--- src/rtl/regheap_mp.sv ---
// Dual-write, dual-read register heap with optional hardwired zero entry,
// write-to-read forwarding and a sequential clear sweep gating the pipeline.
module regheap_mp #(
  parameter int DATA_W   = 32,
  parameter int ADDR_W   = 5,
  parameter int ZERO_REG = 1,
  parameter int BYPASS   = 1
) (
  input  logic              clk,
  input  logic              rst_n,
  input  logic              clr,
  input  logic              we_a,
  input  logic [ADDR_W-1:0] wreg_a,
  input  logic [DATA_W-1:0] wdata_a,
  input  logic              we_b,
  input  logic [ADDR_W-1:0] wreg_b,
  input  logic [DATA_W-1:0] wdata_b,
  input  logic [ADDR_W-1:0] rreg1,
  input  logic [ADDR_W-1:0] rreg2,
  output logic [DATA_W-1:0] rdata1,
  output logic [DATA_W-1:0] rdata2,
  output logic              ready
);

  localparam int DEPTH = 2 ** ADDR_W;
  localparam logic [ADDR_W:0] LAST = (ADDR_W + 1)'(DEPTH - 1);

  typedef enum logic {CLEAR, RUN} state_t;

  state_t            state_q, state_d;
  logic [ADDR_W:0]   cnt_q, cnt_d;
  logic              ready_q, ready_d;
  logic [DATA_W-1:0] mem [DEPTH];

  logic wr_a, wr_b;
  logic hit1_a, hit1_b, hit2_a, hit2_b;
  logic zero1, zero2;

  always_ff @(posedge clk or negedge rst_n) begin
    if (!rst_n) begin
      state_q <= CLEAR;
      cnt_q   <= '0;
      ready_q <= 1'b0;
    end else begin
      state_q <= state_d;
      cnt_q   <= cnt_d;
      ready_q <= ready_d;
    end
  end

  // A clear request only matters from RUN; once sweeping, it runs to completion.
  always_comb begin
    state_d = state_q;
    cnt_d   = cnt_q;
    ready_d = ready_q;
    case (state_q)
      CLEAR: begin
        cnt_d = cnt_q + 1'b1;
        if (cnt_q == LAST) begin
          state_d = RUN;
          ready_d = 1'b1;
          cnt_d   = '0;
        end
      end
      RUN: begin
        if (clr) begin
          state_d = CLEAR;
          cnt_d   = '0;
          ready_d = 1'b0;
        end
      end
      default: begin
        state_d = CLEAR;
        cnt_d   = '0;
        ready_d = 1'b0;
      end
    endcase
  end

  assign wr_a = ready_q && we_a && !((ZERO_REG != 0) && (wreg_a == '0));
  assign wr_b = ready_q && we_b && !((ZERO_REG != 0) && (wreg_b == '0));

  // Port B is written last so it wins when both ports hit the same entry.
  always_ff @(posedge clk) begin
    if (state_q == CLEAR) begin
      mem[cnt_q[ADDR_W-1:0]] <= '0;
    end else begin
      if (wr_a) mem[wreg_a] <= wdata_a;
      if (wr_b) mem[wreg_b] <= wdata_b;
    end
  end

  assign hit1_a = (BYPASS != 0) && wr_a && (wreg_a == rreg1);
  assign hit1_b = (BYPASS != 0) && wr_b && (wreg_b == rreg1);
  assign hit2_a = (BYPASS != 0) && wr_a && (wreg_a == rreg2);
  assign hit2_b = (BYPASS != 0) && wr_b && (wreg_b == rreg2);

  assign zero1 = !ready_q || ((ZERO_REG != 0) && (rreg1 == '0));
  assign zero2 = !ready_q || ((ZERO_REG != 0) && (rreg2 == '0));

  assign rdata1 = zero1  ? '0 :
                  hit1_b ? wdata_b :
                  hit1_a ? wdata_a : mem[rreg1];
  assign rdata2 = zero2  ? '0 :
                  hit2_b ? wdata_b :
                  hit2_a ? wdata_a : mem[rreg2];

  assign ready = ready_q;

endmodule

--- config.mk ---
export PLATFORM = asap7
export DESIGN_NAME = regheap_mp
export DESIGN_NICKNAME = d
export VERILOG_FILES = /design/src/rtl/regheap_mp.sv
export SDC_FILE = /design/constraint.sdc
export NUM_CORES = 2
export LEC_CHECK = 0
export BUFFER_PORTS_ARGS = -buffer_cell BUFx2_ASAP7_75t_R
export CORE_MARGIN = 2.5
export CORE_UTILIZATION = 60
export CORNER = BC
export DETAILED_ROUTE_END_ITERATION = 10
export PLACE_DENSITY = 0.8
export REMOVE_ABC_BUFFERS = 1
export SETUP_SLACK_MARGIN = 10.0
export SKIP_LAST_GASP = 1
export SLEW_MARGIN = 25
export SYNTH_ARGS = -nofsm -noshare
export SYNTH_HDL_FRONTEND = slang
export SYNTH_SLANG_ARGS = --single-unit
--- constraint.sdc ---
# times in ps, capacitances in fF
create_clock -name clk -period 540 [get_ports clk]
set_input_delay 81 -clock clk [delete_from_list [all_inputs] [get_ports clk]]
set_output_delay 81 -clock clk [all_outputs]
set_load 1 [all_outputs]
==> flow_metrics.env <==
export IMPL_clkSinkCount=1032
export IMPL_worstMarginPinSlew_ps=295
export IMPL_ant_nets=0
export IMPL_hold_viol_final=0
export IMPL_min_period_ps=530
export IMPL_diodes=0
export IMPL_avgSynthCellArea_um2=0.125
export IMPL_final_max_slew_violation_count=0
export IMPL_layout_setup_ws_ps=9.50
export IMPL_grt_pass1_vias=74700
export IMPL_cp_cell_sequence="BUFx8 -> BUFx3 -> AND2x2 -> AO21x1 -> OA221x2 -> AOI221x1 -> AO31x2 -> AO21x1 -> BUFx2"
export IMPL_clk_latency_ps=90
export IMPL_status="completed"
export IMPL_wl_per_cell_um=4.74
export IMPL_skew_ps=9.97
export IMPL_pre_cts_slack_ps=70.9
export IMPL_crit_path_max_incr_delay_ps=54
export IMPL_cp_common_cell="AO21x1"
export IMPL_area_growth_pct=-0.208
export IMPL_grt_first_pass_wirelength_um=51400
export IMPL_startpoint_type="input pin"
export IMPL_rows=153
export IMPL_drcViolationCount=0
export IMPL_cap_violations=0
export IMPL_drt_iter0_drc=3228
export IMPL_synth_flop_cell="DFFHQNx1"
export IMPL_dp_hpwl_um=22900
export IMPL_synth_cell_types=40
export IMPL_root_buffer="BUFx8"
export IMPL_max_freq_mhz=1890
export IMPL_hold_ws_ps=10.1
export IMPL_h_tree_depth=2
export IMPL_final_layout_size_suffix_gt1_share_pct=35.8
export IMPL_ys_warn_count=1
export IMPL_design_die_area_um2=2170
export IMPL_cts_tree="done"
export IMPL_critPathArrivalTime_ps=450
export IMPL_dpl_cell_area_um2=1010
export IMPL_via_per_inst=11.2
export IMPL_critical_path_max_fanout=60
export IMPL_grt_max_degree=91
export IMPL_clk_pin_slew_ps=15
export IMPL_numPortBuffers=153
export IMPL_yosys_register_bits=1032
export IMPL_coreArea_um2=1710
export IMPL_powerDensity_nw_per_um2=14900
export IMPL_crit_family="compound AO/OA/AOI/OAI gates"
export IMPL_cp_required_ps=459
export IMPL_finalSetupViolations=0
export IMPL_drtPass1Iterations=5
export IMPL_grt_usage_pct=20.0
export IMPL_nFillCells=8594
export IMPL_min_path_type="input pin to asynchronous set/reset pin"
export IMPL_leakage_nw=664
export IMPL_critical_path_class="input pin to output port"
export IMPL_wl_um=38500
export IMPL_cp_num_buf_inv=3
export IMPL_post_cts_setup_buffer_count=0
export IMPL_grt_overflow_total=0
export IMPL_m4_length_um=8500
export IMPL_start_util_pct=60.5
export IMPL_num_io_pins=154
export IMPL_clock_path_buffers=3
export IMPL_gp_congestion=0.671
export IMPL_wl_m3_um=17100
export IMPL_die_height_um=46.6
export IMPL_ys_async_sr_fraction_pct=0.775
export IMPL_crit_path_end_kind="output port"
export IMPL_irDropWorstVdd_mv=5.63
export IMPL_final_area_um2=1030
export IMPL_rsz0062_at_grt="no"
export IMPL_layout_common_cells="NAND2x1 (1317), DFFHQNx1 (1024), OA211x2 (896)"
export IMPL_critPathSlowestCell="BUFx3"
export IMPL_die_width_um=46.6
export IMPL_fin_nets=7796
export IMPL_syn_area_um2=1040
export IMPL_wl_m2_um=9330
export IMPL_ys_seq_area_share_pct=29.1
export IMPL_vias=90900
export IMPL_syn_inst=8264
export IMPL_cts_buffers=55
export IMPL_fin_crit_sh_pct=98.2
export IMPL_final_common_cell="NAND2x1"
export IMPL_maxSlewHeadroom_pct=7.92
==> state kept, by name, indices dropped and copies added, names as in the netlist <==
signal,cells
cnt_q,6
mem,1024
ready,1
state_q,1
==> cell usage after synthesis (8+ instances only) <==
library cell	n	share of area, %
AO21x1	269	2.3
OA211x2	896	10
AND4x1	81	0.80
OA21x2	513	5.1
DFFHQNx1	1024	29
AOI221x1	158	3.1
NAND2x1	1321	11
DFFASRHQNx1	8	0.29
AO22x1	60	0.76
AND3x1	57	0.48
BUFx12f	8	0.20
AND2x2	189	1.6
OR2x2	12	0.10
INVx1	698	2.9
AO31x2	62	1.4
NOR2x1	116	0.98
BUFx2	904	6.4
OA221x2	68	1.5
BUFx3	93	0.79
OR3x1	411	3.5
NOR2x2	9	0.13
BUFx6f	14	0.20
AOI211x1	70	1.2
OAI21x1	522	5.9
OA222x2	466	7.9
XNOR2x2	23	0.36
OR4x1	176	1.7
==> cell type report <==
| type | count | area [um^2] | area share [%] |
|---|---|---|---|
| Clock inverter | 20 | 2.70 | 0.261 |
| Sequential cell | 1032 | 302 | 29.2 |
| Inverter | 698 | 30.7 | 2.97 |
| Tap cell | 383 | 11.2 | 1.08 |
| Timing Repair Buffer | 401 | 37.9 | 3.67 |
| Tie cell | 8 | 0.350 | 0.0338 |
| Clock buffer | 82 | 23.3 | 2.25 |
| Multi-Input combinational cell | 5511 | 626 | 60.6 |
==> through the flow <==
step / total power [mW] / util (%) / setup TNS [ps] / cells
after floorplan: 11.6 / - / -38695 / 7249
after global placement: 12.8 / 58.8 / 0 / 8030
after detailed placement: 12.9 / 58.8 / 0 / 8030
after CTS: 15.2 / 60.3 / 0 / 8134
after global routing: 15.6 / 60.4 / 0 / 8135
final: 15.4 / 60.4 / 0 / 8135
==> tightest hold or removal path: stages <==
cell and delay, ps:
BUFx2 10, BUFx2 11, BUFx2 20
==> what timing repair did <==
action                     in CTS  in global routing
gates resized for setup         0                  1
hold endpoints to repair        8                  0
setup endpoints to repair       0                  8
hold buffers                    2                  0
==> layer usage <==
metal,global-route usage (%),share of wire (%),vias to the layer above
M5,10.1,8.4,259
M1,-,-,29100
M3,38.2,44,11500
M4,11.3,22,2249
M2,38.6,24,47800
M7,0.446,0.24,-
M6,0.325,0.69,44
==> path summary, 6_finish.rpt <==
path	startpoint	endpoint	slack [ps]	depth (start not counted)
max	rreg1[0]	rdata1[23]	10	9
max reg2reg	ready$_DFFE_PN0P_	mem[6][6]$_DFFE_PP_	96	7
min reg2reg	mem[0][8]$_DFFE_PP_	mem[0][8]$_DFFE_PP_	37	1
max in group asynchronous	rst_n	cnt_q[2]$_DFFE_PN0P_	513	3
min	rst_n	cnt_q[0]$_DFFE_PN0P_	10	3
min in group clk	clr	cnt_q[3]$_DFFE_PN0P_	12	3
==> logic make-up after synthesis <==
family | after synthesis | share of synthesized area [%]
AND/OR/NAND/NOR | 2390 | 20.7
flip-flops | 1032 | 29.1
AO/OA/AOI/OAI | 3098 | 39.3
other | 1 | 0.00422
buffers and inverters | 1720 | 10.5
XOR/XNOR | 23 | 0.356
==> power by group <==
group / internal, mW / switching (mW) / total (mW)
combinational: 3.29 / 3.19 / 6.49
clock: 1.27 / 1.16 / 2.43
sequential: 5.44 / 1.06 / 6.51
No activity file was read; power rests on OpenSTA's default activity.
